[config.mk]
export PLATFORM = asap7
export DESIGN_NAME = jk_updown_counter
export DESIGN_NICKNAME = d
export VERILOG_FILES = /design/src/rtl/jk_updown_counter_pkg.sv /design/src/rtl/jk_updown_counter_jk_ff_cell.sv /design/src/rtl/jk_updown_counter.sv
export SDC_FILE = /design/constraint.sdc
export NUM_CORES = 1
export LEC_CHECK = 0
export ABC_AREA = 1
export BUFFER_PORTS_ARGS = -buffer_cell BUFx3_ASAP7_75t_R
export CORE_AREA = 1 1 5.1 5.3
export CORNER = BC
export CTS_BUF_LIST = BUFx16f_ASAP7_75t_R
export CTS_CLUSTER_DIAMETER = 10
export DETAILED_ROUTE_END_ITERATION = 7
export DIE_AREA = 0 0 6.1 6.3
export PLACE_DENSITY = 0.72
export SETUP_SLACK_MARGIN = 20.0
export SLEW_MARGIN = 15
export SYNTH_ARGS = -nofsm -noshare
export SYNTH_HDL_FRONTEND = slang
export SYNTH_SLANG_ARGS = --single-unit
[constraint.sdc]
# times in ps, capacitances in fF
create_clock -name CLK -period 133 [get_ports CLK]
set_input_delay 13.3 -clock CLK [delete_from_list [all_inputs] [get_ports CLK]]
set_output_delay 13.3 -clock CLK [all_outputs]
set_load 2 [all_outputs]
[src/rtl/jk_updown_counter_pkg.sv]
// Shared JK mode encodings and the load-clamp helper for jk_updown_counter.
`timescale 1ns/1ps
package jk_updown_counter_pkg;

  // Encoded as {J,K}.
  typedef enum logic [1:0] {
    JK_HOLD = 2'b00,
    JK_RST  = 2'b01,
    JK_SET  = 2'b10,
    JK_TGL  = 2'b11
  } jk_mode_e;

  localparam int MAX_W = 16;

  // Out-of-range load values clamp to the top count (modulus-1).
  function automatic logic [MAX_W:0] clamp_load(input logic [MAX_W:0] d,
                                                input logic [MAX_W:0] modulus);
    return (d >= modulus) ? (modulus - 17'd1) : d;
  endfunction

endpackage

[src/rtl/jk_updown_counter_jk_ff_cell.sv]
// One-bit JK flip-flop cell with asynchronous active-low reset to 0.
`timescale 1ns/1ps
module jk_ff_cell
  import jk_updown_counter_pkg::*;
(
  input  logic J,
  input  logic K,
  input  logic CLK,
  input  logic RESET_N,
  output logic Q
);

  jk_mode_e w_mode;
  logic     r_q;

  assign w_mode = jk_mode_e'({J, K});
  assign Q      = r_q;

  always_ff @(posedge CLK or negedge RESET_N) begin
    if (!RESET_N) begin
      r_q <= 1'b0;
    end else begin
      case (w_mode)
        JK_HOLD: r_q <= r_q;
        JK_RST:  r_q <= 1'b0;
        JK_SET:  r_q <= 1'b1;
        JK_TGL:  r_q <= ~r_q;
        default: r_q <= r_q;
      endcase
    end
  end

endmodule

[src/rtl/jk_updown_counter.sv]
// Modulo-MOD up/down counter built from JK cells, with terminal count and wrap pulse.
// Build macro JK_CNT_SATURATE_EN: saturate at the ends instead of wrapping (WRAP stays 0).
`timescale 1ns/1ps
module jk_updown_counter
  import jk_updown_counter_pkg::*;
#(
  parameter int W   = 4,
  parameter int MOD = 10
) (
  input  logic         CLK,
  input  logic         RESET_N,
  input  logic         EN,
  input  logic         UP,
  input  logic         LOAD,
  input  logic [W-1:0] D,
  output logic [W-1:0] Q,
  output logic         TC,
  output logic         WRAP
);

  localparam logic [W-1:0] MAX_Q = W'(MOD - 1);

  wire  [W-1:0] w_q;
  wire  [W-1:0] w_j;
  wire  [W-1:0] w_k;
  logic [W-1:0] w_qn;
  logic [W-1:0] w_load_val;
  logic         w_force;
  logic         w_wrap_evt;
  logic         r_wrap;

  assign w_load_val = W'(clamp_load(17'(D), 17'(MOD)));

  always_comb begin
    w_qn       = w_q;
    w_force    = 1'b0;
    w_wrap_evt = 1'b0;
    if (LOAD) begin
      w_qn    = w_load_val;
      w_force = 1'b1;
    end else if (EN) begin
      if (UP) begin
        if (w_q == MAX_Q) begin
`ifdef JK_CNT_SATURATE_EN
          w_qn = w_q;
`else
          w_qn       = '0;
          w_force    = 1'b1;
          w_wrap_evt = 1'b1;
`endif
        end else begin
          w_qn = w_q + W'(1);
        end
      end else begin
        if (w_q == '0) begin
`ifdef JK_CNT_SATURATE_EN
          w_qn = w_q;
`else
          w_qn       = MAX_Q;
          w_force    = 1'b1;
          w_wrap_evt = 1'b1;
`endif
        end else begin
          w_qn = w_q - W'(1);
        end
      end
    end
  end

  // Normal steps toggle only the changing bits; wraps and loads set/reset every cell.
  for (genvar i = 0; i < W; i++) begin : g_cell
    assign w_j[i] = w_force ? w_qn[i]  : (w_qn[i] ^ w_q[i]);
    assign w_k[i] = w_force ? ~w_qn[i] : (w_qn[i] ^ w_q[i]);
    jk_ff_cell u_cell (
      .J      (w_j[i]),
      .K      (w_k[i]),
      .CLK    (CLK),
      .RESET_N(RESET_N),
      .Q      (w_q[i])
    );
  end

  always_ff @(posedge CLK or negedge RESET_N) begin
    if (!RESET_N) begin
      r_wrap <= 1'b0;
    end else begin
      r_wrap <= w_wrap_evt;
    end
  end

  assign Q    = w_q;
  assign TC   = UP ? (w_q == MAX_Q) : (w_q == '0);
  assign WRAP = r_wrap;

endmodule

[asap7_excerpts/config.mk]
# Excerpt of asap7/config.mk
# The design's config.mk overrides what is set with ?=.
export DONT_USE_CELLS          = *x1p*_ASAP7* *xp*_ASAP7*
export DONT_USE_CELLS          += SDF* ICG*
export MIN_ROUTING_LAYER       ?= M2
export MIN_CLK_ROUTING_LAYER   ?= M4
export MAX_ROUTING_LAYER       ?= M7
[asap7_excerpts/tech.lef]
# Excerpt of asap7/lef/asap7_tech_1x_201209.lef
LAYER M2
  TYPE ROUTING ;
  DIRECTION HORIZONTAL ;
  WIDTH 0.018 ;
  PITCH 0.045 0.036 ;
END M2
LAYER M3
  TYPE ROUTING ;
  DIRECTION VERTICAL ;
  PITCH 0.036 ;
  WIDTH 0.018 ;
END M3
LAYER M4
  TYPE ROUTING ;
  DIRECTION HORIZONTAL ;
  PITCH 0.048 ;
  WIDTH 0.024 ;
END M4
LAYER M5
  TYPE ROUTING ;
  DIRECTION VERTICAL ;
  PITCH 0.048 ;
  WIDTH 0.024 ;
END M5
LAYER M6
  TYPE ROUTING ;
  DIRECTION HORIZONTAL ;
  PITCH 0.064 ;
  WIDTH 0.032 ;
END M6
LAYER M7
  TYPE ROUTING ;
  DIRECTION VERTICAL ;
  PITCH 0.064 ;
  WIDTH 0.032 ;
  TYPE ROUTING ;
  DIRECTION VERTICAL ;
END M7
# Excerpt of asap7/lef/asap7sc7p5t_28_R_1x_220121a.lef
SITE asap7sc7p5t
  CLASS CORE ;
  SIZE 0.054 BY 0.270 ;
END asap7sc7p5t
[asap7_excerpts/setRC.tcl]
# Excerpt of asap7/setRC.tcl
# kohm/um and fF/um, for estimates until the routed wires are extracted.
set_layer_rc -layer M2 -resistance 4.62311E-02 -capacitance 1.84542E-01
set_layer_rc -layer M3 -resistance 3.63251E-02 -capacitance 1.53955E-01
set_layer_rc -layer M4 -resistance 2.03083E-02 -capacitance 1.89434E-01
set_layer_rc -layer M5 -resistance 1.93005E-02 -capacitance 1.71593E-01
set_layer_rc -layer M6 -resistance 1.18619E-02 -capacitance 1.76146E-01
set_layer_rc -layer M7 -resistance 1.25311E-02 -capacitance 1.47030E-01
set_wire_rc -signal -resistance 3.23151E-02 -capacitance 1.73323E-01
set_wire_rc -clock -resistance 5.13971E-02 -capacitance 1.44549E-01
[asap7_excerpts/cells.lib]
/* An excerpt, not the whole library; the values are those that the flow read. Cells: for some kinds
   of gate, the type with the most total area after synthesis of the first run. Some cells of the
   worst setup path after synthesis of the first run are included. Delay tables are given for some
   arcs of that path. Units and nominal conditions, the same in each file, are given once. Other
   cells, attributes and tables are omitted. */
/* asap7/lib/NLDM/asap7sc7p5t_AO_RVT_FF_nldm_211120.lib.gz */
library (asap7sc7p5t_AO_RVT_FF_nldm_211120) {
  delay_model : table_lookup;
  capacitive_load_unit (1,ff);
  leakage_power_unit : "1pW";
  time_unit : "1ps";
  voltage_unit : "1V";
  nom_temperature : 0;
  nom_voltage : 0.77;
  operating_conditions (PVT_0P77V_0C) {
    process : 1;
    temperature : 0;
    voltage : 0.77;
  }
  cell (AOI21x1_ASAP7_75t_R) {
    area : 0.11664;
    leakage_power () {
      value : 80.7926;
    }
    pin (Y) {
      direction : output;
      function : "(!A1 * !B) + (!A2 * !B)";
    }
    pin (A1) {
      direction : input;
      capacitance : 1.23979;
      rise_capacitance : 1.22328;
      fall_capacitance : 1.23979;
    }
    pin (A2) {
      direction : input;
      capacitance : 1.08977;
      rise_capacitance : 1.08884;
      fall_capacitance : 1.08977;
    }
    pin (B) {
      direction : input;
      capacitance : 1.24162;
      rise_capacitance : 1.24162;
      fall_capacitance : 1.23913;
    }
  }
}
/* asap7/lib/NLDM/asap7sc7p5t_OA_RVT_FF_nldm_211120.lib.gz */
library (asap7sc7p5t_OA_RVT_FF_nldm_211120) {
  cell (OAI21x1_ASAP7_75t_R) {
    area : 0.11664;
    leakage_power () {
      value : 91.5746;
    }
    pin (Y) {
      direction : output;
      function : "(!A1 * !A2) + (!B)";
    }
    pin (A1) {
      direction : input;
      capacitance : 1.23921;
      rise_capacitance : 1.23921;
      fall_capacitance : 1.22492;
    }
    pin (A2) {
      direction : input;
      capacitance : 1.07892;
      rise_capacitance : 1.07761;
      fall_capacitance : 1.07892;
    }
    pin (B) {
      direction : input;
      capacitance : 1.37889;
      rise_capacitance : 1.37827;
      fall_capacitance : 1.37889;
    }
  }
}
/* asap7/lib/NLDM/asap7sc7p5t_SIMPLE_RVT_FF_nldm_211120.lib.gz */
library (asap7sc7p5t_SIMPLE_RVT_FF_nldm_250407) {
  lu_table_template (delay_template_7x7) {
    variable_1 : input_net_transition;
    variable_2 : total_output_net_capacitance;
  }
  cell (NAND2x2_ASAP7_75t_R) {
    area : 0.1458;
    cell_leakage_power : 146.047;
    leakage_power () {
      value : 146.047;
    }
    pin (Y) {
      direction : output;
      function : "(!A) + (!B)";
      timing () {
        related_pin : "B";
        timing_sense : negative_unate;
        timing_type : combinational;
        cell_fall (delay_template_7x7) {
          index_1 ("5, 10, 20, 40, 80, 160, 320");
          index_2 ("1.44, 2.88, 5.76, 11.52, 23.04, 46.08, 92.16");
          values ( \
            "5.19586, 6.74077, 9.7204, 15.5943, 27.2733, 50.5912, 97.2108", \
            "6.33679, 8.18775, 11.2237, 17.1119, 28.8092, 52.1383, 98.758", \
            "7.66387, 10.1078, 13.9841, 20.1783, 31.9038, 55.2383, 101.869", \
            "9.16517, 12.4305, 17.5801, 25.558, 38.0818, 61.4642, 108.167", \
            "10.6479, 14.888, 21.7986, 32.4248, 48.6971, 73.8867, 120.57", \
            "11.4928, 17.1735, 26.2761, 40.5253, 62.1803, 94.8745, 145.462", \
            "10.3385, 17.9382, 30.049, 48.7805, 77.8976, 121.511, 187.362" \
          );
        }
      }
    }
    pin (A) {
      direction : input;
      capacitance : 2.09909;
      rise_capacitance : 2.09909;
      fall_capacitance : 2.03619;
    }
    pin (B) {
      direction : input;
      capacitance : 2.22176;
      rise_capacitance : 2.21795;
      fall_capacitance : 2.22176;
    }
  }
  cell (NOR2x1_ASAP7_75t_R) {
    area : 0.08748;
    cell_leakage_power : 45.8729;
    leakage_power () {
      value : 45.8729;
    }
    pin (Y) {
      direction : output;
      function : "(!A * !B)";
    }
    pin (A) {
      direction : input;
      capacitance : 1.08944;
      rise_capacitance : 1.05275;
      fall_capacitance : 1.08944;
    }
    pin (B) {
      direction : input;
      capacitance : 1.10419;
      rise_capacitance : 1.10419;
      fall_capacitance : 1.10223;
    }
  }
  cell (NOR2x2_ASAP7_75t_R) {
    area : 0.1458;
    pin (Y) {
      direction : output;
      function : "(!A * !B)";
      timing () {
        related_pin : "B";
        timing_sense : negative_unate;
        timing_type : combinational;
        cell_fall (delay_template_7x7) {
          index_1 ("5, 10, 20, 40, 80, 160, 320");
          index_2 ("1.44, 2.88, 5.76, 11.52, 23.04, 46.08, 92.16");
          values ( \
            "5.86813, 7.70801, 11.1926, 17.9782, 31.4243, 58.2218, 111.784", \
            "7.20706, 9.18673, 12.7118, 19.545, 33.0224, 59.8424, 113.377", \
            "8.93499, 11.553, 15.7468, 22.679, 36.2024, 63.0602, 116.682", \
            "11.2469, 14.6501, 20.1329, 28.7236, 42.6161, 69.531, 123.135", \
            "14.3224, 18.793, 26.023, 37.358, 54.6758, 82.4575, 136.105", \
            "18.4472, 24.3319, 33.7411, 48.7668, 71.5415, 106.529, 162.142", \
            "23.7494, 31.6237, 44.0818, 63.6772, 93.9787, 140.067, 210.148" \
          );
        }
      }
    }
    pin (A) {
      direction : input;
      capacitance : 2.10831;
      rise_capacitance : 2.03878;
      fall_capacitance : 2.10831;
    }
    pin (B) {
      direction : input;
      capacitance : 2.22658;
      rise_capacitance : 2.22658;
      fall_capacitance : 2.22236;
    }
  }
}
/* asap7/lib/NLDM/asap7sc7p5t_SEQ_RVT_FF_nldm_220123.lib */
library (asap7sc7p5t_SEQ_RVT_FF_nldm_220123) {
  lu_table_template (delay_template_7x7) {
    variable_1 : input_net_transition;
    variable_2 : total_output_net_capacitance;
  }
  cell (DFFASRHQNx1_ASAP7_75t_R) {
    area : 0.37908;
    leakage_power () {
      value : 190.671;
    }
    pin (QN) {
      direction : output;
      function : "IQN";
      timing () {
        related_pin : "CLK";
        timing_sense : non_unate;
        timing_type : rising_edge;
        cell_fall (delay_template_7x7) {
          index_1 ("5, 10, 20, 40, 80, 160, 320");
          index_2 ("0.72, 1.44, 2.88, 5.76, 11.52, 23.04, 46.08");
          values ( \
            "36.5224, 40.4407, 46.7566, 56.3899, 71.9257, 99.6584, 153.253", \
            "38.0546, 41.9779, 48.2945, 57.9249, 73.4601, 101.169, 154.744", \
            "40.8568, 44.7739, 51.0991, 60.73, 76.2625, 103.966, 157.508", \
            "45.0069, 48.9207, 55.2367, 64.8754, 80.4174, 108.155, 161.747", \
            "50.5199, 54.4289, 60.7485, 70.3828, 85.9414, 113.695, 167.257", \
            "57.7569, 61.6462, 67.9493, 77.5765, 93.1119, 120.851, 174.49", \
            "66.8251, 70.6945, 76.9778, 86.5942, 102.135, 129.85, 183.41" \
          );
        }
      }
    }
    pin (CLK) {
      direction : input;
      capacitance : 0.503152;
      rise_capacitance : 0.503152;
      fall_capacitance : 0.502958;
    }
    pin (D) {
      direction : input;
      capacitance : 0.623429;
      rise_capacitance : 0.623429;
      fall_capacitance : 0.620511;
    }
    pin (RESETN) {
      direction : input;
      capacitance : 0.802909;
      rise_capacitance : 0.802909;
      fall_capacitance : 0.800303;
    }
    pin (SETN) {
      direction : input;
      capacitance : 1.16446;
      rise_capacitance : 1.16211;
      fall_capacitance : 1.16446;
    }
    ff (IQN,IQNN) {
      clear : "!SETN";
      clocked_on : "CLK";
      next_state : "!D";
      preset : "!RESETN";
    }
  }
}
# After elaboration in Yosys (flattened, before gate mapping)
# Index checks and enable logic that the tools add are counted.
# word_totals
register_bits,5
wordCells,63
# op_classes
n_addsub,2
order_cmp,1
n_eq_ne,13
muxes,25
bitwise,12
n_reduce_logical,5
# ops
cell,n
$mux W4,6
$eq A2 B2 Y1 const B,8
$mux W1,15
$pmux W1 S3,4
$eq A2 B1 Y1 const B,4
$logic_not A2 Y1,4
$not A1 Y1,8
$add A4 B1 Y4 const B,1
$eq A4 B4 Y1 const B,1
$ge A4 B4 Y1 const B,1
$logic_not A4 Y1,1
$sub A4 B1 Y4 const B,1
$xor A1 B1 Y1,4

# Logic depth before layout (Yosys ltp)
# Gate-level depths: netlist of the first run.
# logic_depth
depth_word,9
mapped_depth,6

# Hierarchy
# From an unflattened synthesis of the first run, not the netlist that was laid out.
# hier_totals
hier_cells,109
hier_area_um2,12.393
# by_module_without_submodules
module,n_inst,cells_each,area_each_um2,seq_area_each_um2
jk_updown_counter,1,89,9.477,0.379
jk_ff_cell,4,5,0.729,0.379

# Least setup slack after synthesis of the first run
# Ideal clock, no wire load.
# synth_path
path_type,register to register
from,register g_cell[0].u_cell.r_q
to,register g_cell[1].u_cell.r_q
setup_time_ps,15.1
arrival_time_ps,135.9
setup_slack_ps,-18.0
stages_incl_launch_ff,7
n_path_buf,0
synth_period_minus_slack_ps,151.0
cell_sequence,DFFASRHQNx1 > NAND2x2 > NOR2x2 > NAND2x2 > NAND2x2 > AND2x4 > OAI21x1
# synth_via
elab_chain_cells,9
elab_cells_between_ends,23
cone_classes,2 x add/sub; 4 x eq/ne; 13 x mux; 2 x bitwise; 2 x reduce/logical
# synth_lines
element,line,source
start: declaration,jk_updown_counter_jk_ff_cell.sv:14,logic r_q;
start signal: assignment,jk_updown_counter_jk_ff_cell.sv:24,JK_HOLD: r_q <= r_q;
start signal: assignment,jk_updown_counter_jk_ff_cell.sv:27,JK_TGL: r_q <= ~r_q;
start signal: assignment,jk_updown_counter_jk_ff_cell.sv:28,default: r_q <= r_q;
$sub A4 B1 Y4 (tied with other cells),jk_updown_counter.sv:64,w_qn = w_q - W'(1);
"$mux W4, on equally long branches","jk_updown_counter.sv:55, jk_updown_counter.sv:43",
$mux W4,jk_updown_counter.sv:42,if (UP) begin
$mux W4,jk_updown_counter.sv:41,end else if (EN) begin
$mux W4,jk_updown_counter.sv:38,if (LOAD) begin
$xor A1 B1 Y1 / $not A1 Y1 (equally long branches),"jk_updown_counter.sv:72, jk_updown_counter.sv:73",
"$mux W1, on equally long branches","jk_updown_counter.sv:73, jk_updown_counter.sv:72",
$eq A2 B1 Y1 / $eq A2 B2 Y1 (equally long branches),jk_updown_counter_jk_ff_cell.sv:23,case (w_mode)
$pmux W1 S3,jk_updown_counter_jk_ff_cell.sv:23,
end signal: assignment,jk_updown_counter_jk_ff_cell.sv:24,
end signal: assignment,jk_updown_counter_jk_ff_cell.sv:27,
end signal: assignment,jk_updown_counter_jk_ff_cell.sv:28,
end: declaration,jk_updown_counter_jk_ff_cell.sv:14,
# Parallel ways exist; a longest one is shown, timed or not.
# A chain may end at the register's enable or synchronous reset.

# Final worst setup path of the first run
# layout_path
from,register g_cell[0].u_cell.r_q
to,output port TC
# layout_via
elab_chain_cells,2
elab_cells_between_ends,3
cone_classes,1 x eq/ne; 1 x mux; 1 x reduce/logical
# layout_lines
element,line,source
$eq A4 B4 Y1 / $logic_not A4 Y1 (equally long branches),jk_updown_counter.sv:92,assign TC = UP ? (w_q == MAX_Q) : (w_q == '0);
$mux W1 *,jk_updown_counter.sv:92,
end: declaration,jk_updown_counter.sv:17,"output logic TC,"
# Mark *: on every way between the ends. The rest lies on a longest branch, timed or not.

# Use of the excerpt's cells after synthesis of the first run
# synth_cells_by_type
cell_type,n,total_area_um2
DFFASRHQNx1,5,1.895
OAI21x1,5,0.583
AOI21x1,4,0.467
NAND2x2,3,0.437
NOR2x1,5,0.437
NOR2x2,1,0.146
types not in the excerpt (16),38,3.237
total,61,7.203

# Cell delays on the worst setup path before layout of the first run
# Ideal clock, no wire load.
# synth_launch
path_type,register to register
launch_clock_arrival_ps,0.0
# synth_arcs
cell_type,pins,edges,input_transition_ps,fanout,load_fF,arc_delay_ps,out_arrival_ps
DFFASRHQNx1,CLK->QN,rise->fall,0.0,5,6.62,57.2,57.2
NAND2x2,A->Y,fall->rise,44.4,3,3.93,22.3,79.5
NOR2x2,B->Y,rise->fall,25.1,3,3.88,13.9,93.4
NAND2x2,B->Y,fall->rise,16.0,2,2.90,11.8,105.2
NAND2x2,B->Y,rise->fall,15.5,3,2.31,8.4,113.6
AND2x4,A->Y,fall->fall,11.2,1,1.08,15.0,128.5
OAI21x1,A2->Y,fall->rise,5.0,1,0.62,7.4,135.9
# synth_path_end
arrival_time_ps,135.9
t_required_ps,117.9
setup_slack_ps,-18.0

==> summary.md, run 1 <==
| Metric | Value |
|---|---|
| Vias in the first global route | `~660` |
| Crit-path max FO | `3` |
| Tcrit/Tclk final | `1.297` |
| First-pass GRT wire length | `approximately 300 um` |
| Total core area | `between 15 and 20 um^2` |
| Setup TNS | `-215.4 ps` |
| Standby leakage power | `just under 0.009 uW` |
| # nets final | `~110` |
| Final setup violation count | `9` |
| DP Area | `between 10 and 15 um^2` |
| Gr usage total | `0.06238` |
| Crit-path slowest cell | `DFFASRHQNx1` |
| CP Class | `register to output port` |
| Arrival time at the worst endpoint | `159 ps` |
| I/O pins | `15` |
| Worst stage delay on the critical path | `50 ps` |
| Period minus WS final | `between 150 and 200 ps` |
| Drt wl/cell | `between 1 and 1.5 um` |
| Clock Sinks | `5` |
| DRT Wirelength | `between 150 and 200 um` |
| I/O Buffers | `14` |
| H-Tree Depth | `1` |
| Critical Path RT | `roughly 120 ps` |
| Final HPWL DP | `between 100 and 150 um` |
| RSZ-0062 raised after global routing | `yes` |
| Via count | `about 680` |
| Root buffer cell | `BUFx16f` |
| CP most frequent cell | `BUFx3` |
| Power per cell area | `around 38000 nW/um^2` |
| Via density per instance | `between 5 and 6` |
| Area growth, synth to finish | `85.21%` |
| # rows | `15` |
| Gr ovfl total | `0` |
| Die width | `approximately 6.1 um` |
| DRC viols | `0` |
| Die height | `about 6.3 um` |
| Post-synthesis cell type count | `22` |
| Setup slack after layout | `-39.46 ps` |
| Violated checks | `setup timing` |
| Peak Freq | `between 5000 and 6000 MHz` |
| Die ar. | `between 30 and 40 um^2` |
| Worst Max-Slew Pin Slew | `33.84 ps` |
| Clock tree from TritonCTS | `built` |
| Avg Inst Size Synth | `about 0.12 um^2` |
| Hold Crit Start | `UP` |
| DR pass1 iterations | `2` |
| Initial Util | `0.4392` |
| Bufs on Longest Clock Path | `2` |
| Crit-path cells | `BUFx3, NOR2x1, AOI21x1, INVx1, AND2x2, BUFx3` |
| Seq cells post-synth | `5` |
| Worst Skew | `a little over 0.6 ps` |
| Mapped cell area | `7.203 um^2` |
| Crit. End Element | `output port` |
| Maxcap violations | `0` |
| Ys Warns | `1` |
| Clock transition at path regs | `~5.4 ps` |
| Worst rel slew slack | `0.8943` |
| Fillers | `75` |
| Final-report hold violation count | `0` |
| Antenna cell count | `0` |
| Startpoint types | `register` |
| Pwr Total | `around 500 uW` |
| TritonCTS buffer count | `3` |
| Final ANT Viol Nets | `0` |
| Largest net degree at the start of global routing | `6` |
| Share of post-route cells with drive strength above 1 | `0.6154` |
| Cell area after layout | `~13 um^2` |
| Worst skew pair latency | `roughly 26 ps` |
| Seq/Total Area, Yosys | `0.2632` |
| Critical path startpoint | `g_cell[0].u_cell.Q` |
| Synth Instances | `61` |
| Worst Hold Class | `input port to register` |
| Pins over their slew limit | `0` |
| Maximum VDD drop | `roughly 14 mV` |
| DRT iter0 DRCs | `4` |
| Reg-to-Reg Start | `g_cell[0].u_cell.Q` |
| Status | `finished with violations` |
| Routability congestion estimate | `just over 0.5` |
## synthesized netlist by cell type (all sizes together)
cell type | count | share of area
TIEHI | 1 | 0.0061
NAND3 | 1 | 0.022
AOI21 | 4 | 0.065
XNOR2 | 1 | 0.022
OAI21 | 5 | 0.081
AOI22 | 1 | 0.020
NOR2 | 6 | 0.081
BUF | 5 | 0.053
OA21 | 3 | 0.043
NAND2 | 7 | 0.11
AO21 | 4 | 0.049
INV | 11 | 0.083
AND2 | 5 | 0.069
XOR2 | 1 | 0.022
AND3 | 1 | 0.012
DFFASRHQN | 5 | 0.26
## sequential cells by signal (all words and copies together) (netlist names)
name / flops
g_cell.u_cell.Q: 4
WRAP: 1
## power breakdown
part           switching (uW)  internal [uW]
logic                    85.4            111
registers                6.68           52.4
clock network            43.5            206
## through the flow
stage	hold WS, ps	cells	worst slack, ps	utilization
6_report	5.886	134	-39.46	0.8133
5_1_grt	6.521	134	-44.66	0.8133
4_1_cts	5.883	130	-35.87	0.7813
3_5_place_dp	9.713	116	-14.64	0.6293
3_3_place_gp	9.329	116	-14.67	0.6293
2_1_floorplan	-3.604	65	-15.80	-
## critical path, delay by kind of cell (launching register included)
kind | cells | cell delay (ps)
buffers and inverters | 3 | 45
AND/OR/NAND/NOR | 2 | 25
AO/OA/AOI/OAI | 1 | 12
flip-flops | 1 | 50
## cell families (layout without fill, tap and decap cells)
kind of cell | Yosys count | in the layout | share of synthesized area
buffers and inverters | 16 | 55 | 0.1356
and+or+nand+nor | 20 | 20 | 0.2935
xor gates and xnor gates | 2 | 2 | 0.04453
DFF | 5 | 5 | 0.2632
other | 1 | 5 | 0.006073
AOI/OAI and AO/OA | 17 | 17 | 0.2571
## area by class of cell
| type | count | area (um^2) | area share |
|---|---|---|---|
| inverter | 11 | 0.6707 | 0.05027 |
| multi-input combinational | 39 | 4.461 | 0.3344 |
| tie | 5 | 0.2187 | 0.01639 |
| tap | 30 | 0.8748 | 0.06557 |
| timing repair buffer | 40 | 4.214 | 0.3158 |
| clock buffer | 3 | 0.9623 | 0.07213 |
| sequential | 5 | 1.895 | 0.1421 |
| clock inverter | 1 | 0.04374 | 0.003279 |
## final timing paths
path	to	cells after the start	slack, ps
worst max-delay path	TC	6	-39
max in group asynchronous	g_cell[1].u_cell.Q	3	118
worst min-delay path	g_cell[2].u_cell.Q	4	6
worst min register to register	WRAP	4	79
worst max register to register	g_cell[3].u_cell.Q	9	-27
min in group asynchronous	g_cell[0].u_cell.Q	3	6
## cells in the final DEF (no fill, tap or decap), types with 4 or more instances in the layout
master	n
BUFx6f	13
BUFx3	24
NAND2x2	5
TIEHIx1	5
AOI21x1	4
INVx1	8
OAI21x1	5
AND2x2	4
NOR2x1	4
DFFASRHQNx1	5
AO21x1	4
## metal layers
metal / wire (um) / GRT usage / share of wire / up-vias
M7: 0 / 0 / 0 / -
M6: 0 / 0 / 0 / 0
M5: 7 / 0.03156 / 0.038 / 0
M4: 15 / 0.02638 / 0.082 / 9
M3: 104 / 0.1318 / 0.57 / 40
M2: 56 / 0.1132 / 0.30 / 369
M1: - / - / - / 266
## repair_timing
action	CTS	global route
pin swaps	2	2
setup endpoints to repair	10	10
hold buffers	3	0
gates cloned	0	0
setup buffers	7	4
gates resized for setup	17	3
hold endpoints to repair	6	0
Note: power is estimated with default switching activity, not from simulation.
==> run 2, diff against run 1 <==
--- a/config.mk
+++ b/config.mk
@@ -13,7 +13,7 @@
 export CTS_CLUSTER_DIAMETER = 10
 export DETAILED_ROUTE_END_ITERATION = 7
 export DIE_AREA = 0 0 6.1 6.3
-export PLACE_DENSITY = 0.72
+export PLACE_DENSITY = 0.69
 export SETUP_SLACK_MARGIN = 20.0
 export SLEW_MARGIN = 15
 export SYNTH_ARGS = -nofsm -noshare
==> constraint.sdc (replaced) <==
# times in ps, capacitances in fF
create_clock -name CLK -period 160 [get_ports CLK]
set_input_delay 16 -clock CLK [delete_from_list [all_inputs] [get_ports CLK]]
set_output_delay 16 -clock CLK [all_outputs]
set_load 2 [all_outputs]
==> run 2 against run 1 <==
The run still ends with setup timing unresolved. Sequential cell count stayed put. Count of clock-buffer cells in the layout stayed put. Total power is 22% lower. Routed wire length is 15% lower.
==> summary.md, run 2 (synthesis results as in run 1) <==
| Metric | Value |
|---|---|
| Crit-path cells | `BUFx3, NOR2x1, AOI21x1, INVx1, AND2x2, BUFx3` |
| I/O Buffers | `14 (unchanged)` |
| Die width | `6.100 um (unchanged)` |
| Via density per instance | `4.961 (-2.8%)` |
| Tcrit/Tclk final | `1.075` |
| Drt wl/cell | `1.219 um (-11%)` |
| Worst Skew | `0.7835 ps (+0.1659 ps)` |
| Total core area | `16.40 um^2 (unchanged)` |
| DP Area | `9.535 um^2 (-7.6%)` |
| Worst Max-Slew Pin Slew | `35.35 ps (+1.511 ps)` |
| Most common cell after layout, fill and taps aside | `BUFx3` |
| RSZ-0062 raised after global routing | `yes` |
| Hold Path Cell Cnt | `3 (-1)` |
| Vias in the first global route | `643 (-2.9%)` |
| Commonest non-fill, non-tap cells in the layout | `28 x BUFx3, 8 x INVx1, 5 x DFFASRHQNx1, 5 x TIEHIx1, 5 x OAI21x1` |
| Maxcap violations | `0 (unchanged)` |
| Clock tree from TritonCTS | `built` |
| Pwr Total | `392.2 uW (-22%)` |
| H-Tree Depth | `1 (unchanged)` |
| Crit-path max FO | `3 (unchanged)` |
| Worst rel slew slack | `0.8895 (-0.004724)` |
| DRT iter0 DRCs | `0 (-4)` |
| I/O pins | `15 (unchanged)` |
| DRT M2 WL | `49 um (-13%)` |
| Final-report hold violation count | `0 (unchanged)` |
| Standby leakage power | `0.007587 uW (-12%)` |
| First-pass GRT wire length | `263 um (-9.9%)` |
| CP Class | `register to output port` |
| Peak Freq | `5813 MHz` |
| Routability congestion estimate | `0.4868 (-3.3%)` |
| Status | `finished with violations` |
| Crit. End Element | `output port` |
| Worst skew pair latency | `26 ps (about the same)` |
| Cell area after layout | `12.25 um^2 (-8.2%)` |
| Wire length on M3 | `83 um (-20%)` |
| Area growth, synth to finish | `70.03%` |
| Initial Util | `0.4392 (unchanged)` |
| Gr usage total | `0.05702 (-0.005358)` |
| Clock transition at path regs | `5 ps (about the same)` |
| # nets final | `108 (-5.3%)` |
| Final ANT Viol Nets | `0 (unchanged)` |
| Clock Sinks | `5 (unchanged)` |
| TritonCTS buffer count | `3 (unchanged)` |
| Bufs on Longest Clock Path | `2 (unchanged)` |
| CP most frequent cell | `BUFx3` |
| DRT Wirelength | `156 um (-15%)` |
| DRC viols | `0 (unchanged)` |
| Violated checks | `setup timing` |
| Largest net degree at the start of global routing | `6 (unchanged)` |
| Worst stage delay on the critical path | `50 ps (about the same)` |
| Critical Path RT | `144 ps (+24 ps)` |
| Arrival time at the worst endpoint | `156 ps (-3 ps)` |
| Startpoint types | `register` |
| Antenna cell count | `0 (unchanged)` |
| Wire length on M4 | `15 um (unchanged)` |
| Gr ovfl total | `0 (unchanged)` |
| Power per cell area | `32030 nW/um^2 (-15%)` |
| Final HPWL DP | `113.6 um (-8.2%)` |
| Die ar. | `38.43 um^2 (unchanged)` |
| Largest register FFs | `4 (unchanged)` |
| Via count | `635 (-7.2%)` |
| Worst Hold Class | `input port to register` |
| Pins over their slew limit | `0 (unchanged)` |
| Period minus WS final | `around 170 ps` |
| Max Used Layer | `M5` |
| # rows | `15 (unchanged)` |
| Maximum VDD drop | `11.59 mV (-18%)` |
| Root buffer cell | `BUFx16f` |
| DR pass1 iterations | `1 (-1)` |
| Share of post-route cells with drive strength above 1 | `0.5816 (-0.03375)` |
| Reg2reg path depth | `7 (-2)` |
| Final setup violation count | `1 (-8)` |
| Setup slack after layout | `-12.03 ps (+27.42 ps)` |
| Die height | `6.300 um (unchanged)` |
| Crit-path slowest cell | `DFFASRHQNx1` |
==> run 2: cell types whose count changed in the layout (fill, tap and decap cells not counted) <==
cell     before  now
NAND2x1       2    3
BUFx3        24   28
NAND2x2       5    4
BUFx6f       13    4
BUFx2         3    2
==> run 2: cell type report <==
type | count | area (um^2)
Timing Repair Buffer | 34 | 3.178
Clock buffer | 3 | 0.9623
Tie cell | 5 | 0.2187
Multi-Input combinational cell | 39 | 4.403
Inverter | 11 | 0.6707
Tap cell | 30 | 0.8748
Sequential cell | 5 | 1.895
Clock inverter | 1 | 0.04374
Fill cell | 93 | 4.155
==> run 2: path summary, 6_finish.rpt <==
check                                   startpoint                  to  slack (ps)
worst max-delay path            g_cell[0].u_cell.Q                  TC         -12
min in group asynchronous                  RESET_N  g_cell[3].u_cell.Q           9
max in group asynchronous                  RESET_N  g_cell[0].u_cell.Q         142
worst min-delay path                          D[1]  g_cell[1].u_cell.Q           3
worst min register to register  g_cell[2].u_cell.Q  g_cell[2].u_cell.Q          64
worst max register to register  g_cell[0].u_cell.Q                WRAP           3
==> run 2: critical path: cells and delay by family, from the launching register on <==
family	cells	cell delay (ps)
simple gates	2	24
flops	1	50
buf+inv	3	44
compound gates	1	11
==> run 2: report_power, final <==
group / leakage, uW / total [uW] / internal (uW) / switching (uW)
combinational: 0.00602 / 137 / 72.4 / 64.8
sequential: 0.000574 / 48.8 / 43.5 / 5.26
clock: 0.000995 / 206 / 171 / 34.8
==> run 2: metrics by stage <==
step	setup slack [ps]	cells	util	hold slack, ps	setup TNS (ps)
CTS	-13.45	123	0.7067	2.952	-13.45
finish	-12.03	128	0.7467	2.548	-12.03
global route	-16.86	128	0.7467	3.395	-17.71
detailed placement	4.915	109	0.5813	12.04	0
global placement	6.130	109	0.5813	11.74	0
floorplan	11.09	65	-	-0.9035	0
==> run 2: what timing repair did <==
action                                  in CTS  in global routing
hold endpoints to repair                     5                  0
pin swaps                                   10                  6
endpoints found under the setup margin       6                  8
gates resized for setup                      4                  6
hold buffers                                 2                  0
setup buffers                                8                  5
==> run 2: per-layer routing <==
metal,track usage,vias to the layer above
M1,-,254
M2,0.1001,338
M3,0.1155,32
M4,0.02752,11
M5,0.03591,0
M6,0,0
M7,0,-
==> run 3, diff against run 2 <==
--- a/config.mk
+++ b/config.mk
@@ -7,12 +7,12 @@
 export LEC_CHECK = 0
 export ABC_AREA = 1
 export BUFFER_PORTS_ARGS = -buffer_cell BUFx3_ASAP7_75t_R
-export CORE_AREA = 1 1 5.1 5.3
+export CORE_AREA = 0.5 0.5 4.6 4.8
 export CORNER = BC
 export CTS_BUF_LIST = BUFx16f_ASAP7_75t_R
 export CTS_CLUSTER_DIAMETER = 10
 export DETAILED_ROUTE_END_ITERATION = 7
-export DIE_AREA = 0 0 6.1 6.3
+export DIE_AREA = 0 0 5.1 5.3
 export PLACE_DENSITY = 0.69
 export SETUP_SLACK_MARGIN = 20.0
 export SLEW_MARGIN = 15
==> run 3 against run 2 <==
The run still ends with setup timing unresolved. Worst hold slack worse by 0.27 ps. First-iteration DRC count up 4. Sequential share of layout area up 0.51 points. Design area down 3.2%. Core utilization down 2.4 points. Die area down 30%. Maximum frequency down 0.30%. Clock skew about the same. Critical path depth unchanged. Combinational power down 7%. Largest power group unchanged.
==> summary.md, run 3 (synthesis results as in run 1) <==
| Metric | Value |
|---|---|
| Gr usage total | `0.06965 (+0.01263)` |
| Gr ovfl total | `0 (unchanged)` |
| Die width | `5.100 um (-16%)` |
| Pins over their slew limit | `0 (unchanged)` |
| Crit. End Element | `output port` |
| Most common cell after layout, fill and taps aside | `BUFx3` |
| Via count | `589 (-7.2%)` |
| DRT iter0 DRCs | `4 (+4)` |
| Hold Path Cell Cnt | `3 (unchanged)` |
| Vias in the first global route | `606 (-5.8%)` |
| Antenna cell count | `0 (unchanged)` |
| Maximum VDD drop | `11.85 mV (+2.3%)` |
| TritonCTS buffer count | `3 (unchanged)` |
| Crit-path cells | `BUFx3, NOR2x1, AOI21x1, INVx1, AND2x2, BUFx3` |
| DRC viols | `0 (unchanged)` |
| Wire length on M4 | `8 um (-47%)` |
| Power per cell area | `32510 nW/um^2 (+1.5%)` |
| CP Class | `register to output port` |
| First-pass GRT wire length | `216 um (-18%)` |
| DR pass1 iterations | `2 (+1)` |
| Final setup violation count | `1 (unchanged)` |
| Worst skew pair latency | `26 ps (about the same)` |
| Final-report hold violation count | `0 (unchanged)` |
| Largest register FFs | `4 (unchanged)` |
| Setup TNS | `-12.55 ps (-0.5156 ps)` |
| Worst rel slew slack | `0.8597 (-0.02985)` |
| R2r setup slk | `5 ps (+2 ps)` |
| Largest net degree at the start of global routing | `6 (unchanged)` |
| DRT M2 WL | `47 um (-4.1%)` |
| Reg2reg path depth | `8 (+1)` |
| Setup slack after layout | `-12.55 ps (-0.5156 ps)` |
| Maxcap violations | `0 (unchanged)` |
| Peak Freq | `5796 MHz (-0.30%)` |
| Clock tree from TritonCTS | `built` |
| Bufs on Longest Clock Path | `2 (unchanged)` |
| DRT Wirelength | `135 um (-13%)` |
| Root buffer cell | `BUFx16f` |
| Worst Path Buf+Inv | `3 (unchanged)` |
| Final ANT Viol Nets | `0 (unchanged)` |
| # nets final | `104 (-3.7%)` |
| Arrival time at the worst endpoint | `157 ps (about the same)` |
| Share of post-route cells with drive strength above 1 | `0.5745 (-0.007165)` |
| Crit-path leading delay family | `flip-flops` |
| Via density per instance | `4.750 (-4.3%)` |
| H-Tree Depth | `1 (unchanged)` |
| Area growth, synth to finish | `64.56%` |
| Tcrit/Tclk final | `1.078 (+0.003222)` |
| Worst Hold Class | `input port to register` |
| Period minus WS final | `172.5 ps (+0.5156 ps)` |
| Clock Sinks | `5 (unchanged)` |
| Crit-path slowest cell | `DFFASRHQNx1` |
| Worst stage delay on the critical path | `50 ps (about the same)` |
| I/O Buffers | `14 (unchanged)` |
| Critical path depth | `6 (unchanged)` |
| Worst Skew | `0.7364 ps (-0.04713 ps)` |
| Clock transition at path regs | `5 ps (about the same)` |
| Worst Max-Slew Pin Slew | `44.90 ps (+9.552 ps)` |
| WHS | `2.275 ps (-0.2723 ps)` |
| Violated checks | `setup timing` |
| Wire length on M3 | `70 um (-16%)` |
| Status | `finished with violations` |
| Initial Util | `0.4392 (unchanged)` |
| Die ar. | `27.03 um^2 (-30%)` |
| Die height | `5.300 um (-16%)` |
| Commonest non-fill, non-tap cells in the layout | `26 x BUFx3, 8 x INVx1` |
| Crit-path max FO | `3 (unchanged)` |
| Critical Path RT | `144 ps (about the same)` |
| Pwr Total | `385.3 uW (-1.8%)` |
| I/O pins | `15 (unchanged)` |
| Final HPWL DP | `107.1 um (-5.7%)` |
| Final core occ | `0.7227 (-0.02400)` |
| Standby leakage power | `0.007333 uW (-3.3%)` |
| Startpoint types | `register` |
| Total core area | `16.40 um^2 (unchanged)` |
| # rows | `15 (unchanged)` |
| Routability congestion estimate | `0.4818 (-1.0%)` |
| RSZ-0062 raised after global routing | `yes` |
| Drt wl/cell | `1.089 um (-11%)` |
| CP most frequent cell | `BUFx3` |
==> run 3: cell types whose count changed in the layout (fill, tap and decap cells not counted), sizes merged <==
cell / previous run / this run
BUF: 37 / 33
==> run 3: final timing paths <==
path	from	endpoint
max in group asynchronous	RESET_N	g_cell[0].u_cell.Q
worst min register to register	g_cell[2].u_cell.Q	g_cell[2].u_cell.Q
worst min-delay path	D[1]	g_cell[1].u_cell.Q
worst max register to register	g_cell[0].u_cell.Q	g_cell[3].u_cell.Q
min in group asynchronous	RESET_N	g_cell[3].u_cell.Q
worst max-delay path	g_cell[0].u_cell.Q	TC
==> run 3: final cells by class <==
type,count,area (um^2)
multi-input combinational,39,4.520
fill,93,4.549
clock buffer,3,0.9623
sequential,5,1.895
inverter,11,0.6269
timing repair buffer,30,2.712
clock inverter,1,0.04374
tap,30,0.8748
tie,5,0.2187
==> run 3: per-stage QoR <==
stage               cells  area [um^2]  setup WS (ps)
floorplan              65        7.377          11.09
global placement      109        9.535          6.465
detailed placement    109        9.535          5.205
CTS                   121        11.36         -12.79
global route          124        11.85         -16.53
finish                124        11.85         -12.55
==> run 3: what timing repair did <==
action                                  CTS  global route
setup buffers                             6             3
endpoints found under the hold margin     5             0
gates resized for setup                   4             4
pin swaps                                 6             5
endpoints found under the setup margin    6             7
hold buffers                              2             0
==> run 3: per-layer routing <==
metal / vias up / share of wire / GRT usage
M5: 0 / 0.067 / 0.05491
M7: - / 0 / 0
M3: 30 / 0.52 / 0.1359
M6: 0 / 0 / 0
M1: 246 / - / -
M4: 14 / 0.059 / 0.007080
M2: 299 / 0.35 / 0.1429
==> run 3: power by group <==
group          switching [uW]  total, uW  internal [uW]  leakage, uW
Sequential               6.54       50.1           43.5     0.000574
Clock                    35.8        207            171     0.000995
Combinational            61.6        128           66.5      0.00576
Total                     104        385            281      0.00733
==> run 3: tightest hold or removal path, cell delays in order <==
cell and delay, ps:
BUFx3 11, AOI22x1 7, OAI21x1 6
